--- src/rtl/shifter_pkg.sv ---
// ============================================================================
// Module : shifter_pkg
// Brief  : Shared mode/direction encodings and FSM states for iterative_shifter
// Rev    : 1.0  initial release
// ============================================================================
`default_nettype none

package shifter_pkg;

   localparam logic [1:0] MODE_FILL   = 2'b00;
   localparam logic [1:0] MODE_SIGN   = 2'b01;
   localparam logic [1:0] MODE_ROTATE = 2'b10;
   localparam logic [1:0] MODE_LOGIC  = 2'b11;

   localparam logic DIR_LEFT  = 1'b0;
   localparam logic DIR_RIGHT = 1'b1;

   typedef enum logic [1:0] {
      IDLE  = 2'd0,
      SHIFT = 2'd1,
      DONE  = 2'd2
   } state_t;

endpackage

`default_nettype wire

--- src/rtl/shift_step.sv ---
// ============================================================================
// Module : shift_step
// Brief  : Combinational single-bit shift of data, spill and overflow state
// Rev    : 1.0  initial release
// ============================================================================
`default_nettype none

module shift_step
   import shifter_pkg::*;
#(
   parameter int WIDTH = 16
) (
   input  logic [WIDTH-1:0] d,
   input  logic [WIDTH-1:0] spill,
   input  logic             ovf,
   input  logic             dir,
   input  logic [1:0]       mode,
   input  logic             fill,
   output logic [WIDTH-1:0] d_nxt,
   output logic [WIDTH-1:0] spill_nxt,
   output logic             ovf_nxt
);

   logic out_bit;
   logic f;

   always_comb begin
      out_bit = (dir == DIR_LEFT) ? d[WIDTH-1] : d[0];

      case (mode)
         MODE_FILL:   f = fill;
         MODE_SIGN:   f = (dir == DIR_RIGHT) ? d[WIDTH-1] : 1'b0;
         MODE_ROTATE: f = out_bit;
         default:     f = 1'b0;
      endcase

      if (dir == DIR_LEFT) begin
         d_nxt     = {d[WIDTH-2:0], f};
         spill_nxt = {spill[WIDTH-2:0], out_bit};
      end else begin
         d_nxt     = {f, d[WIDTH-1:1]};
         spill_nxt = {out_bit, spill[WIDTH-1:1]};
      end

      // Sticky: a sign change on any step of an arithmetic left shift is overflow
      ovf_nxt = ovf;
      if (mode == MODE_SIGN && dir == DIR_LEFT)
         ovf_nxt = ovf | (d[WIDTH-1] ^ d[WIDTH-2]);
   end

endmodule

`default_nettype wire

--- src/rtl/iterative_shifter.sv ---
// ============================================================================
// Module : iterative_shifter
// Brief  : One-bit-per-clock shifter with valid/ready handshake, fill/sign/rotate
// Rev    : 1.0  initial release
// ============================================================================
`default_nettype none

module iterative_shifter
   import shifter_pkg::*;
#(
   parameter int WIDTH = 16,
   parameter int SHW   = $clog2(WIDTH)
) (
   input  logic             clk,
   input  logic             rst_n,
   input  logic             in_valid,
   output logic             in_ready,
   input  logic [WIDTH-1:0] in_data,
   input  logic [SHW-1:0]   in_amt,
   input  logic             in_dir,
   input  logic [1:0]       in_mode,
   input  logic             in_fill,
   output logic             out_valid,
   input  logic             out_ready,
   output logic [WIDTH-1:0] out_data,
   output logic [WIDTH-1:0] out_spill,
   output logic             out_ovf,
   output logic             busy
);

   state_t           state_q, state_d;
   logic [WIDTH-1:0] d_q, d_d;
   logic [WIDTH-1:0] spill_q, spill_d;
   logic             ovf_q, ovf_d;
   logic [SHW-1:0]   cnt_q, cnt_d;
   logic             dir_q, dir_d;
   logic [1:0]       mode_q, mode_d;
   logic             fill_q, fill_d;
   logic             out_valid_q, out_valid_d;
   logic [WIDTH-1:0] out_data_q, out_data_d;
   logic [WIDTH-1:0] out_spill_q, out_spill_d;
   logic             out_ovf_q, out_ovf_d;
   logic             busy_q, busy_d;

   logic [WIDTH-1:0] step_d;
   logic [WIDTH-1:0] step_spill;
   logic             step_ovf;
   logic             accept;

   shift_step #(.WIDTH(WIDTH)) u_step (
      .d         (d_q),
      .spill     (spill_q),
      .ovf       (ovf_q),
      .dir       (dir_q),
      .mode      (mode_q),
      .fill      (fill_q),
      .d_nxt     (step_d),
      .spill_nxt (step_spill),
      .ovf_nxt   (step_ovf)
   );

   assign in_ready = (state_q == IDLE) || (state_q == DONE && out_ready);
   assign accept   = in_valid && in_ready;

   always_comb begin
      state_d     = state_q;
      d_d         = d_q;
      spill_d     = spill_q;
      ovf_d       = ovf_q;
      cnt_d       = cnt_q;
      dir_d       = dir_q;
      mode_d      = mode_q;
      fill_d      = fill_q;
      out_valid_d = out_valid_q;
      out_data_d  = out_data_q;
      out_spill_d = out_spill_q;
      out_ovf_d   = out_ovf_q;
      busy_d      = busy_q;

      case (state_q)
         IDLE, DONE: begin
            if (state_q == DONE && out_ready) begin
               out_valid_d = 1'b0;
               state_d     = IDLE;
            end
            // DONE accepts in the handshake cycle, so there is no bubble
            if (accept) begin
               d_d     = in_data;
               spill_d = '0;
               ovf_d   = 1'b0;
               cnt_d   = in_amt;
               dir_d   = in_dir;
               mode_d  = in_mode;
               fill_d  = in_fill;
               if (in_amt == '0) begin
                  state_d     = DONE;
                  out_valid_d = 1'b1;
                  out_data_d  = in_data;
                  out_spill_d = '0;
                  out_ovf_d   = 1'b0;
                  busy_d      = 1'b0;
               end else begin
                  state_d = SHIFT;
                  busy_d  = 1'b1;
               end
            end
         end
         SHIFT: begin
            d_d     = step_d;
            spill_d = step_spill;
            ovf_d   = step_ovf;
            cnt_d   = cnt_q - SHW'(1);
            if (cnt_q == SHW'(1)) begin
               state_d     = DONE;
               busy_d      = 1'b0;
               out_valid_d = 1'b1;
               out_data_d  = step_d;
               out_spill_d = step_spill;
               out_ovf_d   = step_ovf;
            end
         end
         default: begin
            state_d     = IDLE;
            busy_d      = 1'b0;
            out_valid_d = 1'b0;
         end
      endcase
   end

   always_ff @(posedge clk or negedge rst_n) begin
      if (!rst_n) begin
         state_q     <= IDLE;
         d_q         <= '0;
         spill_q     <= '0;
         ovf_q       <= 1'b0;
         cnt_q       <= '0;
         dir_q       <= DIR_LEFT;
         mode_q      <= MODE_FILL;
         fill_q      <= 1'b0;
         out_valid_q <= 1'b0;
         out_data_q  <= '0;
         out_spill_q <= '0;
         out_ovf_q   <= 1'b0;
         busy_q      <= 1'b0;
      end else begin
         state_q     <= state_d;
         d_q         <= d_d;
         spill_q     <= spill_d;
         ovf_q       <= ovf_d;
         cnt_q       <= cnt_d;
         dir_q       <= dir_d;
         mode_q      <= mode_d;
         fill_q      <= fill_d;
         out_valid_q <= out_valid_d;
         out_data_q  <= out_data_d;
         out_spill_q <= out_spill_d;
         out_ovf_q   <= out_ovf_d;
         busy_q      <= busy_d;
      end
   end

   assign out_valid = out_valid_q;
   assign out_data  = out_data_q;
   assign out_spill = out_spill_q;
   assign out_ovf   = out_ovf_q;
   assign busy      = busy_q;

endmodule

`default_nettype wire

--- config.mk ---
export PLATFORM = asap7
export DESIGN_NAME = iterative_shifter
export DESIGN_NICKNAME = d
export VERILOG_FILES = /design/src/rtl/shifter_pkg.sv /design/src/rtl/shift_step.sv /design/src/rtl/iterative_shifter.sv
export SDC_FILE = /design/constraint.sdc
export NUM_CORES = 1
export LEC_CHECK = 0
export BUFFER_PORTS_ARGS = -buffer_cell BUFx4_ASAP7_75t_R
export CAP_MARGIN = 25
export CORE_MARGIN = 0.5
export CORE_UTILIZATION = 39
export CORNER = WC
export CTS_CLUSTER_SIZE = 28
export DETAILED_ROUTE_END_ITERATION = 16
export HOLD_SLACK_MARGIN = 10.0
export PLACE_DENSITY = 0.7
export SLEW_MARGIN = 30
export SYNTH_ARGS = -nofsm -noshare
export SYNTH_HDL_FRONTEND = slang
export SYNTH_SLANG_ARGS = --single-unit
--- constraint.sdc ---
# times in ps, capacitances in fF
create_clock -name clk -period 440 [get_ports clk]
set_input_delay 88 -clock clk [delete_from_list [all_inputs] [get_ports clk]]
set_output_delay 88 -clock clk [all_outputs]
set_load 1 [all_outputs]
# ---- Word-level counts from Yosys, hierarchy flattened
# Cells that the tools add are included.
dict set report totals {
  inputBits 28
  register_bits 78
}
dict set report classes {
  n_mux 40
  n_reduce_logical 14
  add_sub_neg 1
  eq_ne 9
  bitwise 3
}
# op count
set op_table {}
lappend op_table {{$mux 16} 10}
lappend op_table {{$pmux 16 s2} 4}
lappend op_table {{$mux 1} 14}
lappend op_table {{$mux 2} 4}
lappend op_table {{$pmux 1 s2} 4}
lappend op_table {{$pmux 4 s2} 1}
lappend op_table {{$reduce_and 2->1} 4}
lappend op_table {{$ne 2x2->1 const B} 3}
lappend op_table {{$eq 2x1->1 const B} 2}
lappend op_table {{$eq 2x2->1 const B} 2}
lappend op_table {{$eq 4x1->1 const B} 1}
lappend op_table {{$logic_not 2->1} 2}
lappend op_table {{$logic_not 4->1} 1}
lappend op_table {{$mux 4} 1}
lappend op_table {{$pmux 2 s2} 1}
lappend op_table {{$reduce_and 4->1} 1}
lappend op_table {{$sub 4x1->4 const B} 1}
lappend op_table {{$logic_and 1x1->1} 3}
lappend op_table {{$ne 3x3->1 const B} 1}
lappend op_table {{$pmux 1 s3} 1}
lappend op_table {{$reduce_bool 2->1} 1}
lappend op_table {{$reduce_or 2->1} 1}
lappend op_table {{$logic_or 1x1->1} 1}
lappend op_table {{$not 1->1} 1}
lappend op_table {{other kinds (2)} 2}

# ---- Depth between registers and ports, before layout
# Gate-level depths: netlist of run 1.
dict set report logic_depth {
  ltp_word 6
  mapped_depth 7
}

# ---- Cells and area by module
# From an unflattened synthesis of run 1, not the netlist that was laid out.
dict set report hier_totals {
  hier_cells 469
  hier_area_um2 63.117
}
# module area_each_um2 cells_each n_inst
set by_module_without_submodules {}
lappend by_module_without_submodules {iterative_shifter 55.652 389 1}
lappend by_module_without_submodules {shift_step 7.465 80 1}

# ---- Worst setup path before layout of run 1
# Ideal clock, no wire load.
dict set report synth_path {
  kind {register -> register}
  startpoint {register state_q[0]}
  endpoint {register spill_q[11]}
  setup_slack_ps 44.8
  t_arrival_ps 362.2
  required_ps 407.0
  path_stages_with_launch 8
  path_cell_list {DFFASRHQNx1 -> BUFx6f -> OA211x2 -> BUFx6f -> AOI21x1 -> BUFx6f -> AO32x1 -> BUFx3}
}
dict set report synth_via {
  elab_chain_len 6
  word_cells_on_any_way 11
  classes_between {3 x eq/ne; 1 x mux; 7 x reduce/logical}
}
# element line
set synth_rtl {}
lappend synth_rtl {{start, declared} iterative_shifter.sv:31} ;# state_t state_q, state_d;
lappend synth_rtl {{start signal, assigned} iterative_shifter.sv:146} ;# state_q <= state_d;
lappend synth_rtl {{$eq 2x2->1} {iterative_shifter.sv:62, iterative_shifter.sv:80}}
lappend synth_rtl {{$logic_and 1x1->1} iterative_shifter.sv:62} ;# assign in_ready = (state_q == IDLE) || (state_q == DONE && out_ready);
lappend synth_rtl {{$logic_or 1x1->1} iterative_shifter.sv:62}
lappend synth_rtl {{$logic_and 1x1->1} iterative_shifter.sv:63} ;# assign accept = in_valid && in_ready;
lappend synth_rtl {{$ne 2x2->1 (no line)} n/a}
lappend synth_rtl {{$reduce_and 2->1 (no line)} n/a}
lappend synth_rtl {{end signal, assigned} iterative_shifter.sv:148} ;# spill_q <= spill_d;
lappend synth_rtl {{end, declared} iterative_shifter.sv:33} ;# logic [WIDTH-1:0] spill_q, spill_d;
# Parallel ways exist; a longest one is shown, timed or not.
# A chain may end at the register's enable or synchronous reset.

# ---- Worst setup path in the final report of run 1
dict set report layout_path {
  startpoint {register state_q[1]}
  endpoint {register d_q[15]}
}
dict set report layout_via {
  elab_chain_len 6
  word_cells_on_any_way 11
  classes_between {3 x eq/ne; 1 x mux; 7 x reduce/logical}
}
# element line
set layout_rtl {}
lappend layout_rtl {{$eq 2x2->1} {iterative_shifter.sv:62, iterative_shifter.sv:80}}
lappend layout_rtl {{$logic_and 1x1->1} iterative_shifter.sv:62}
lappend layout_rtl {{$logic_or 1x1->1} iterative_shifter.sv:62}
lappend layout_rtl {{$logic_and 1x1->1} iterative_shifter.sv:63}
lappend layout_rtl {{$ne 2x2->1 (no line)} n/a}
lappend layout_rtl {{$reduce_and 2->1 (no line)} n/a}
lappend layout_rtl {{end signal, assigned} iterative_shifter.sv:133} ;# d_q <= '0;
lappend layout_rtl {{end signal, assigned} iterative_shifter.sv:147} ;# d_q <= d_d;
lappend layout_rtl {{end, declared} iterative_shifter.sv:32} ;# logic [WIDTH-1:0] d_q, d_d;
# Parallel ways exist; a longest one is shown, timed or not.

==> results of run 1 <==
[routing by layer]
layer / global-route usage / wire, microns / vias to the layer above
M5: 0.0320 / 40 / 0
M1: - / - / 1698
M3: 0.162 / 622 / 323
M6: 0 / 0 / 0
M7: 0 / 0 / -
M2: 0.208 / 494 / 2536
M4: 0.0185 / 135 / 47
[critical path, delay by kind of cell, from the launching register on]
kind / cells / cell delay (ps)
compound gates: 4 / 176
buf+inv: 3 / 116
flops: 1 / 104
[logic make-up (layout without fill, tap and decap cells)]
family / count (synthesis) / after routing / share of synthesized area
compound gates: 168 / 168 / 0.284
simple gates: 89 / 89 / 0.127
xor+xnor: 1 / 1 / 0.00251
flops: 78 / 78 / 0.463
buf+inv: 118 / 173 / 0.123
other cells: 1 / 78 / 0.000685
[metrics by stage]
step,power (uW),hold WS [ps],setup TNS [ps],std cells
after floorplan,754,59.8,0,532
after global placement,824,82.3,0,660
after detailed placement,834,82.7,0,660
after CTS,955,22.3,0,680
after global routing,995,19.8,-0.841,681
final,958,19.3,0,681
[worst max path at each step]
stage | endpoint | depth (start not counted)
CTS | in_ready | 4
floorplan | spill_q[11]$_DFFE_PN0P_ | 7
global route | in_ready | 4
detailed placement | out_data[15]$_DFFE_PN0P_ | 6
finish | d_q[15]$_DFFE_PN0P_ | 7
global placement | out_data[15]$_DFFE_PN0P_ | 6
[state kept, by name (all words and copies together) (netlist names)]
name       cells
d_q           16
out_valid      1
busy           1
dir_q          1
state_q        2
ovf_q          1
out_spill     16
spill_q       16
cnt_q          4
out_ovf        1
fill_q         1
mode_q         2
out_data      16
[timing repair]
action	in CTS	in global routing
pin swaps	1	1
setup buffers	4	1
setup endpoints to repair	1	11
resized for setup	0	6
[area by class of cell]
| type | count | share of cell area |
|---|---|---|
| flip-flops and latches | 78 | 0.388 |
| multi-input cells | 258 | 0.348 |
| repair buffers | 92 | 0.119 |
| tie cells | 78 | 0.0448 |
| inverters | 65 | 0.0381 |
| well taps | 94 | 0.0360 |
| clock buffers | 15 | 0.0253 |
| clock inverters | 1 | 0.00115 |
[synth_stat cells (all sizes together)]
master and instances:
AND2 30, AND3 15, AND4 3, AND5 1, AO21 59, AO22 2
AO221 2, AO31 1, AO32 19, AOI21 31, BUF 53, DFFASRHQN 78
INV 65, NAND2 8, NOR2 24, NOR3 1, OA21 14, OA211 18
OA22 2, OA31 1, OAI21 16, OAI22 3, OR3 4, OR4 2
OR5 1, TIEHI 1, XNOR2 1
[report_power, final]
part	switching (uW)	internal (uW)	total [uW]	leakage, uW
logic	273	261	534	0.554
registers	49.5	255	304	0.178
clock network	54.7	64.0	119	0.0356
total	377	580	958	0.768
==> impl_metrics.env, run 1 <==
export IMPL_status="complete, no violations"
export IMPL_place_area_sq_um=73.6
export IMPL_synth_cell_types=35
export IMPL_timing_rr_end="d_q[15]$_DFFE_PN0P_"
export IMPL_post_route_util=0.471
export IMPL_die_h_microns=13.8
export IMPL_gr_total_overflow=0
export IMPL_final_hold_violation_count=0
export IMPL_rrSetupSlack_ps=10
export IMPL_netlist_instances=455
export IMPL_numCtsBuffers=9
export IMPL_multiInputGateArea_sq_um=26.5
export IMPL_critPathLaunchType="flop"
export IMPL_dieArea_sq_um=190
export IMPL_rr_startpoint="state_q[1]$_DFFE_PN0P_"
export IMPL_drtIter0Drc=159
export IMPL_hold_path_class="primary input to asynchronous set/reset pin"
export IMPL_fin_crit_ps=430
export IMPL_final_area_sq_um=76.1
export IMPL_power_density_nw_per_um2=12600
export IMPL_core_sq_um=162
export IMPL_fmax_mhz=2330
export IMPL_worst_pin_slew_ps=179
export IMPL_worstSetupEndpointType="flop"
export IMPL_drt_wl_total_mm=1.29
export IMPL_worstPathArrival_ps=494
export IMPL_cts_sinks=78
export IMPL_drive_above_1_share=0.305
export IMPL_layout_nets=610
export IMPL_postSynthAreaPerCell_sq_um=0.140
export IMPL_grt_total_usage=0.0855
export IMPL_worst_ep_required_time_ps=505
export IMPL_crit_chain="BUFx6f -> BUFx2 -> OA211x2 -> AOI21x1 -> BUFx6f -> AO21x1 -> OA22x2"
export IMPL_h_tree_depth=3
export IMPL_peakVddDrop_mv=3.28
export IMPL_synth_area_sq_um=63.9
export IMPL_setup_violations=0
export IMPL_cts_root_buf="BUFx4"
export IMPL_grt_max_degree=48
export IMPL_slowest_delay_ps=104
export IMPL_crit_start="state_q[1]$_DFFE_PN0P_"
export IMPL_cp_common_cell="BUFx6f"
export IMPL_yosys_area_top_type="DFFASRHQNx1"
export IMPL_via_per_inst=6.76
export IMPL_reg2reg_depth=7
export IMPL_areaGrowthSynthToFinish_pct=19.1
export IMPL_netlist_top_cells_area="DFFASRHQNx1 46%, AO21x1 7.9%, AOI21x1 5.7%"
export IMPL_synth_top_area_share=0.463
export IMPL_post_place_ws_ps=11.4
export IMPL_rows=47
export IMPL_nFillCells=869
export IMPL_slowest_stage="DFFASRHQNx1"
export IMPL_critPathMaxFanout=16
export IMPL_start_util=0.395
export IMPL_gp_congestion=0.545
export IMPL_drcViolationCount=0
export IMPL_seq_area_frac_synth=0.463
export IMPL_clkLatencyLatePin_ps=95
export IMPL_cts_tree="built"
export IMPL_critPathKind="flop to flop"
export IMPL_grt_pass1_vias=4274
export IMPL_io_buffer_count=63
export IMPL_die_w_microns=13.8
export IMPL_cts_hold_buf=0
export IMPL_post_dp_hpwl_microns=912
export IMPL_num_vias=4604
export IMPL_io_pins=64
export IMPL_seq_area_sq_um=29.6
export IMPL_fin_skew_ps=6.41
export IMPL_dr_pass1_iters=4
export IMPL_ys_warn_count=1
export IMPL_postRouteAntennaNets=0
export IMPL_synth_ff_latch_count=78
export IMPL_n_antenna_cell=0
export IMPL_drv_slew=0
export IMPL_drt_wirelength_per_cell_microns=1.90
export IMPL_cellLeakagePower_uw=0.768
export IMPL_layout_common_cells="78 x DFFASRHQNx1, 78 x TIEHIx1, 72 x BUFx4, 63 x INVx1, 58 x AO21x1"
export IMPL_post_route_period_util=0.976
export IMPL_grt_pass1_wl_mm=2.10
export IMPL_clockBufferDepth=2
export IMPL_worst_slack_ps=10.4
export IMPL_slew_headroom=0.439
export IMPL_drv_cap=0
export IMPL_clk_pin_slew_worst_paths_ps=37
Note: power is estimated with default switching activity, not from simulation.
==> run 2, diff against run 1 <==
--- a/config.mk
+++ b/config.mk
@@ -10,6 +10,7 @@
 export CORE_MARGIN = 0.5
 export CORE_UTILIZATION = 39
 export CORNER = WC
+export CTS_BUF_LIST = BUFx8_ASAP7_75t_R
 export CTS_CLUSTER_SIZE = 28
 export DETAILED_ROUTE_END_ITERATION = 16
 export HOLD_SLACK_MARGIN = 10.0
==> run 2 against run 1 <==
  * Count of clock-buffer cells in the layout down 3
  * Sequential cell count unchanged
  * Sequential power about the same
  * Global-route usage down 0.085 points
  * Clock skew down 2.5 ps
  * Final area down 0.11%
  * Clock power up 10%
  * Die area unchanged
  * Setup slack better by 9.7 ps
  * Utilization down 0.054 points
  * Largest cell class unchanged
  * Highest routed layer unchanged
==> impl_metrics.env, run 2 (synthesis gave the netlist of run 1 again) <==
export IMPL_status="complete, no violations"
export IMPL_drt_wirelength_per_cell_microns=1.89
export IMPL_post_place_ws_ps=11.4
export IMPL_p_comb_frac=0.547
export IMPL_io_buffer_count=63
export IMPL_cts_sinks=78
export IMPL_power_density_nw_per_um2=12700
export IMPL_via_per_inst=6.73
export IMPL_slew_headroom=0.432
export IMPL_drv_slew=0
export IMPL_final_hold_violation_count=0
export IMPL_cts_tree="built"
export IMPL_worst_slack_ps=20.2
export IMPL_reg2reg_depth=6
export IMPL_clockBufferDepth=2
export IMPL_tns_ps=0
export IMPL_wl_m4_microns=132
export IMPL_grt_max_degree=48
export IMPL_layout_nets=606
export IMPL_die_w_microns=13.8
export IMPL_rsz0062_at_grt="no"
export IMPL_power_switching_uw=377
export IMPL_start_util=0.395
export IMPL_drv_cap=0
export IMPL_grt_total_usage=0.0846
export IMPL_rr_startpoint="state_q[1]$_DFFE_PN0P_"
export IMPL_areaGrowthSynthToFinish_pct=19.0
export IMPL_layout_common_cells="78 x DFFASRHQNx1, 78 x TIEHIx1, 64 x INVx1, 63 x BUFx4, 58 x AO21x1"
export IMPL_core_sq_um=162
export IMPL_wl_m3_microns=616
export IMPL_grt_pass1_wl_mm=2.09
export IMPL_critPathKind="flop to flop"
export IMPL_n_antenna_cell=0
export IMPL_drt_wl_total_mm=1.28
export IMPL_cellLeakagePower_uw=0.766
export IMPL_worst_ep_required_time_ps=486
export IMPL_drive_above_1_share=0.298
export IMPL_post_route_period_util=0.954
export IMPL_postRouteAntennaNets=0
export IMPL_numCtsBuffers=9
export IMPL_gp_congestion=0.545
export IMPL_gr_total_overflow=0
export IMPL_critPathLaunchType="flop"
export IMPL_clockPowerShare=0.136
export IMPL_fin_cells=677
export IMPL_worst_pin_slew_ps=182
export IMPL_worstPathArrival_ps=466
export IMPL_sw_frac_of_total=0.391
export IMPL_drcViolationCount=0
export IMPL_num_vias=4559
export IMPL_h_tree_depth=3
export IMPL_timing_rr_end="d_q[15]$_DFFE_PN0P_"
export IMPL_fmax_mhz=2380
export IMPL_critPathMaxFanout=17
export IMPL_hold_path_class="primary input to asynchronous set/reset pin"
export IMPL_peakVddDrop_mv=3.43
export IMPL_rows=47
export IMPL_clkLatencyLatePin_ps=76
export IMPL_dp_cells=660
export IMPL_rrSetupSlack_ps=20
export IMPL_worstSetupEndpointType="flop"
export IMPL_fin_crit_ps=420
export IMPL_p_int_uw=585
export IMPL_post_dp_hpwl_microns=912
export IMPL_grt_pass1_vias=4265
export IMPL_drtIter0Drc=215
export IMPL_dr_pass1_iters=3
export IMPL_power_frac_seq=0.318
export IMPL_io_pins=64
export IMPL_dieArea_sq_um=190
export IMPL_clk_pin_slew_worst_paths_ps=23
export IMPL_cts_root_buf="BUFx8"
export IMPL_wl_m2_microns=488
export IMPL_die_h_microns=13.8
export IMPL_setup_violations=0
export IMPL_fin_skew_ps=3.94
run 2: what timing repair did:
action	4_1_cts	5_1_grt
hold buffers	0	0
endpoints found under the setup margin	0	2
setup buffers	0	1
gates resized for setup	0	1
run 2: final cells by class:
class,instances,area (sq um)
multi-input combinational,258,26.4
timing repair buffer,88,8.66
fill,859,85.7
clock buffer,12,2.10
inverter,65,2.90
sequential,78,29.6
tap,94,2.74
tie,78,3.41
clock inverter,4,0.248
run 2: stage by stage:
stage | total power [uW] | utilization | hold WS, ps | area, sq um
after CTS | 964 | 0.470 | 47.1 | 75.9
after floorplan | 754 | - | 59.8 | 67.3
final | 963 | 0.470 | 43.8 | 76.0
after global placement | 824 | 0.455 | 82.3 | 73.6
after global routing | 1000 | 0.470 | 46.7 | 76.0
after detailed placement | 834 | 0.455 | 82.7 | 73.6
run 2: worst max-delay path, stage by stage (launching register included):
cell and delay [ps]:
DFFASRHQNx1 100, BUFx6f 47, OA211x2 72, AOI21x1 44, BUFx5 59, AO21x1 31, OA22x2 32
run 2: power by group through the flow:
stage	clock network, uW	registers [uW]	logic, uW
2_1_floorplan	0	296	458
3_3_place_gp	0	307	517
6_report	131	306	526
4_1_cts	133	305	526
5_1_grt	138	310	554
3_5_place_dp	0	309	525
run 2: how the worst max path moves through the flow:
stage | from | to | slack [ps] | depth (start not counted)
floorplan | state_q[0]$_DFFE_PN0P_ | spill_q[11]$_DFFE_PN0P_ | 45 | 7
global placement | in_amt[3] | out_data[15]$_DFFE_PN0P_ | 17 | 6
detailed placement | state_q[1]$_DFFE_PN0P_ | out_data[15]$_DFFE_PN0P_ | 11 | 6
CTS | state_q[1]$_DFFE_PN0P_ | out_data[15]$_DFFE_PN0P_ | 9 | 6
global route | state_q[1]$_DFFE_PN0P_ | in_ready | 8 | 4
finish | state_q[1]$_DFFE_PN0P_ | d_q[15]$_DFFE_PN0P_ | 20 | 6
run 2: routing by layer:
| layer | share of wire | vias to the layer above | global-route usage |
|---|---|---|---|
| M1 | - | 1690 | - |
| M2 | 0.38 | 2527 | 0.206 |
| M3 | 0.48 | 300 | 0.162 |
| M4 | 0.10 | 42 | 0.0172 |
| M5 | 0.031 | 0 | 0.0313 |
| M6 | 0 | 0 | 0 |
| M7 | 0 | - | 0 |
==> run 3, diff against run 2 <==
--- a/config.mk
+++ b/config.mk
@@ -7,6 +7,7 @@
 export LEC_CHECK = 0
 export BUFFER_PORTS_ARGS = -buffer_cell BUFx4_ASAP7_75t_R
 export CAP_MARGIN = 25
+export CORE_ASPECT_RATIO = 1.5
 export CORE_MARGIN = 0.5
 export CORE_UTILIZATION = 39
 export CORNER = WC
@@ -18,4 +19,6 @@
 export SLEW_MARGIN = 30
 export SYNTH_ARGS = -nofsm -noshare
 export SYNTH_HDL_FRONTEND = slang
+export SYNTH_HIERARCHICAL = 1
+export SYNTH_MINIMUM_KEEP_SIZE = 0
 export SYNTH_SLANG_ARGS = --single-unit
==> run 3 against run 2 <==
  * Global-route usage decreased by 0.13 points
  * Utilization increased by 0.14 points
  * Critical path depth unchanged
  * First-iteration DRC count increased by 2.3%
  * Setup slack got worse by 8.2 ps
  * Area after synthesis decreased by 1.2%
  * Via count decreased by 0.75%
  * Synthesized cell count increased by 3.1%
  * Register-to-register slack got worse by 8 ps
  * Sequential share of layout area increased by 0.61 points
  * Critical path type unchanged
==> impl_metrics.env, run 3 <==
export IMPL_gr_total_overflow=0
export IMPL_h_tree_depth=3
export IMPL_worstSetupEndpointType="flop"
export IMPL_wl_m2_microns=445
export IMPL_grt_total_usage=0.0833
export IMPL_cts_root_buf="BUFx8"
export IMPL_peakVddDrop_mv=4.03
export IMPL_dr_pass1_iters=3
export IMPL_core_sq_um=159
export IMPL_yosys_area_top_type="DFFASRHQNx1"
export IMPL_critPathMaxFanout=35
export IMPL_rows=57
export IMPL_total_power_uw=940
export IMPL_final_area_sq_um=74.9
export IMPL_clkLatencyLatePin_ps=77
export IMPL_die_h_microns=16.6
export IMPL_crit_chain="INVx2 -> BUFx4 -> AND2x2 -> BUFx3 -> OR3x1 -> OA21x2"
export IMPL_status="complete, no violations"
export IMPL_synthTopCellsByCount="79 x INVx1, 78 x DFFASRHQNx1, 54 x AO21x1"
export IMPL_cts_hold_buf=0
export IMPL_synth_top_area_share=0.468
export IMPL_cts_sinks=78
export IMPL_drt_wirelength_per_cell_microns=1.80
export IMPL_fmax_mhz=2340
export IMPL_place_area_sq_um=72.6
export IMPL_synth_ff_latch_count=78
export IMPL_async_reset_ff_frac=1.00
export IMPL_cts_resized_gates=1
export IMPL_start_util=0.398
export IMPL_ys_warn_count=33
export IMPL_layout_common_cells="78 x DFFASRHQNx1, 78 x TIEHIx1, 77 x INVx1, 64 x BUFx4, 54 x AO21x1"
export IMPL_clk_pin_slew_worst_paths_ps=24
export IMPL_cts_tree="built"
export IMPL_tns_ps=0
export IMPL_areaGrowthSynthToFinish_pct=18.6
export IMPL_hold_path_class="primary input to asynchronous set/reset pin"
export IMPL_drt_wl_total_mm=1.26
export IMPL_worst_ep_required_time_ps=487
export IMPL_rsz0062_at_grt="no"
export IMPL_grt_pass1_vias=4312
export IMPL_grt_pass1_wl_mm=2.01
export IMPL_drv_cap=0
export IMPL_nFillCells=859
export IMPL_synth_flop_cell="DFFASRHQNx1"
export IMPL_worstPathArrival_ps=475
export IMPL_io_buffer_count=63
export IMPL_via_per_inst=6.48
export IMPL_num_vias=4525
export IMPL_postSynthAreaPerCell_sq_um=0.135
export IMPL_slowest_stage="DFFASRHQNx1"
export IMPL_drtIter0Drc=220
export IMPL_yosysMostFrequentCell="INVx1"
export IMPL_drive_above_1_share=0.317
export IMPL_critPathKind="flop to flop"
export IMPL_fin_crit_ps=428
export IMPL_dieArea_sq_um=189
export IMPL_postRouteAntennaNets=0
export IMPL_synth_area_sq_um=63.1
export IMPL_crit_family="buffers and inverters"
export IMPL_postCtsSetupBuffers=0
export IMPL_wl_m3_microns=680
export IMPL_wl_m4_microns=95
export IMPL_slew_headroom=0.435
export IMPL_crit_buf_inv=3
export IMPL_fin_skew_ps=5.03
export IMPL_n_antenna_cell=0
export IMPL_layout_nets=607
export IMPL_setup_violations=0
export IMPL_drcViolationCount=0
export IMPL_netlist_instances=469
export IMPL_synth_cell_types=32
export IMPL_numCtsBuffers=9
export IMPL_netlist_top_cells_area="DFFASRHQNx1 47%, AO21x1 7.5%, AO32x1 6.3%"
export IMPL_power_density_nw_per_um2=12600
export IMPL_io_pins=64
export IMPL_worst_pin_slew_ps=181
export IMPL_clockBufferDepth=2
export IMPL_critPathLaunchType="flop"
export IMPL_final_hold_violation_count=0
export IMPL_top_layer="M5"
export IMPL_cellLeakagePower_uw=0.732
export IMPL_post_dp_hpwl_microns=874
export IMPL_gp_congestion=0.551
export IMPL_drv_slew=0
export IMPL_grt_max_degree=41
export IMPL_seq_area_frac_synth=0.468
export IMPL_slowest_delay_ps=114
export IMPL_die_w_microns=11.4
export IMPL_post_route_period_util=0.973
run 3: changes by cell type after synthesis, moves of 15 or more:
cell / previous run / this run
INVx1: 63 / 79
OR3x1: 4 / 19
OA211x2: 18 / 2
NOR2x1: 24 / 1
OAI21x1: 16 / 0
AOI21x1: 31 / 3
AO32x1: 19 / 34
BUFx2: 25 / 43
OA21x2: 14 / 34
run 3: worst paths after layout:
check / from / end / slack [ps] / depth (start not counted)
max in group asynchronous: rst_n / out_data[14]$_DFFE_PN0P_ / 279 / 2
setup / recovery: state_q[0]$_DFFE_PN0P_ / d_q[3]$_DFFE_PN0P_ / 12 / 6
hold reg to reg: busy$_DFFE_PN0P_ / busy$_DFFE_PN0P_ / 84 / 1
hold / removal: rst_n / spill_q[7]$_DFFE_PN0P_ / 45 / 1
setup reg to reg: state_q[0]$_DFFE_PN0P_ / d_q[3]$_DFFE_PN0P_ / 12 / 6
min in group clk: out_ready / state_q[1]$_DFFE_PN0P_ / 54 / 3
run 3: metal layers:
metal | vias up | global-route usage
M7 | - | 0
M6 | 0 | 0
M5 | 0 | 0.0242
M4 | 46 | 0.0204
M3 | 276 | 0.181
M2 | 2529 | 0.179
M1 | 1674 | -
run 3: stage by stage:
stage,hold WS (ps),instances,util,setup slack (ps)
2_1_floorplan,59.8,546,-,31.3
3_3_place_gp,84.8,682,0.457,2.81
3_5_place_dp,84.9,682,0.457,-0.354
4_1_cts,44.1,698,0.471,11.0
5_1_grt,45.1,698,0.472,0.481
6_report,44.6,698,0.472,12.0
run 3: final cells by class:
type                    instances  area (sq um)  area share
flip-flops and latches         78          29.6       0.395
multi-input cells             243          24.2       0.323
repair buffers                 89          8.60       0.115
inverters                      80          3.56      0.0475
tie cells                      78          3.41      0.0456
well taps                     114          3.32      0.0444
clock buffers                  10          1.75      0.0234
clock inverters                 6         0.437     0.00584
run 3: kinds of logic (layout without fill, tap and decap cells):
kind of cell / after synthesis / in the layout / synth area share
simple gates: 103 / 103 / 0.147
other cells: 1 / 78 / 0.000693
flops: 78 / 78 / 0.468
xor+xnor: 1 / 1 / 0.00277
buf+inv: 147 / 185 / 0.148
compound gates: 139 / 139 / 0.233
run 3: power breakdown:
part	leakage [uW]	switching [uW]	internal, uW
combinational	0.518	263	275
clock	0.0394	60.1	64.5
sequential	0.175	31.3	246
total	0.732	355	585
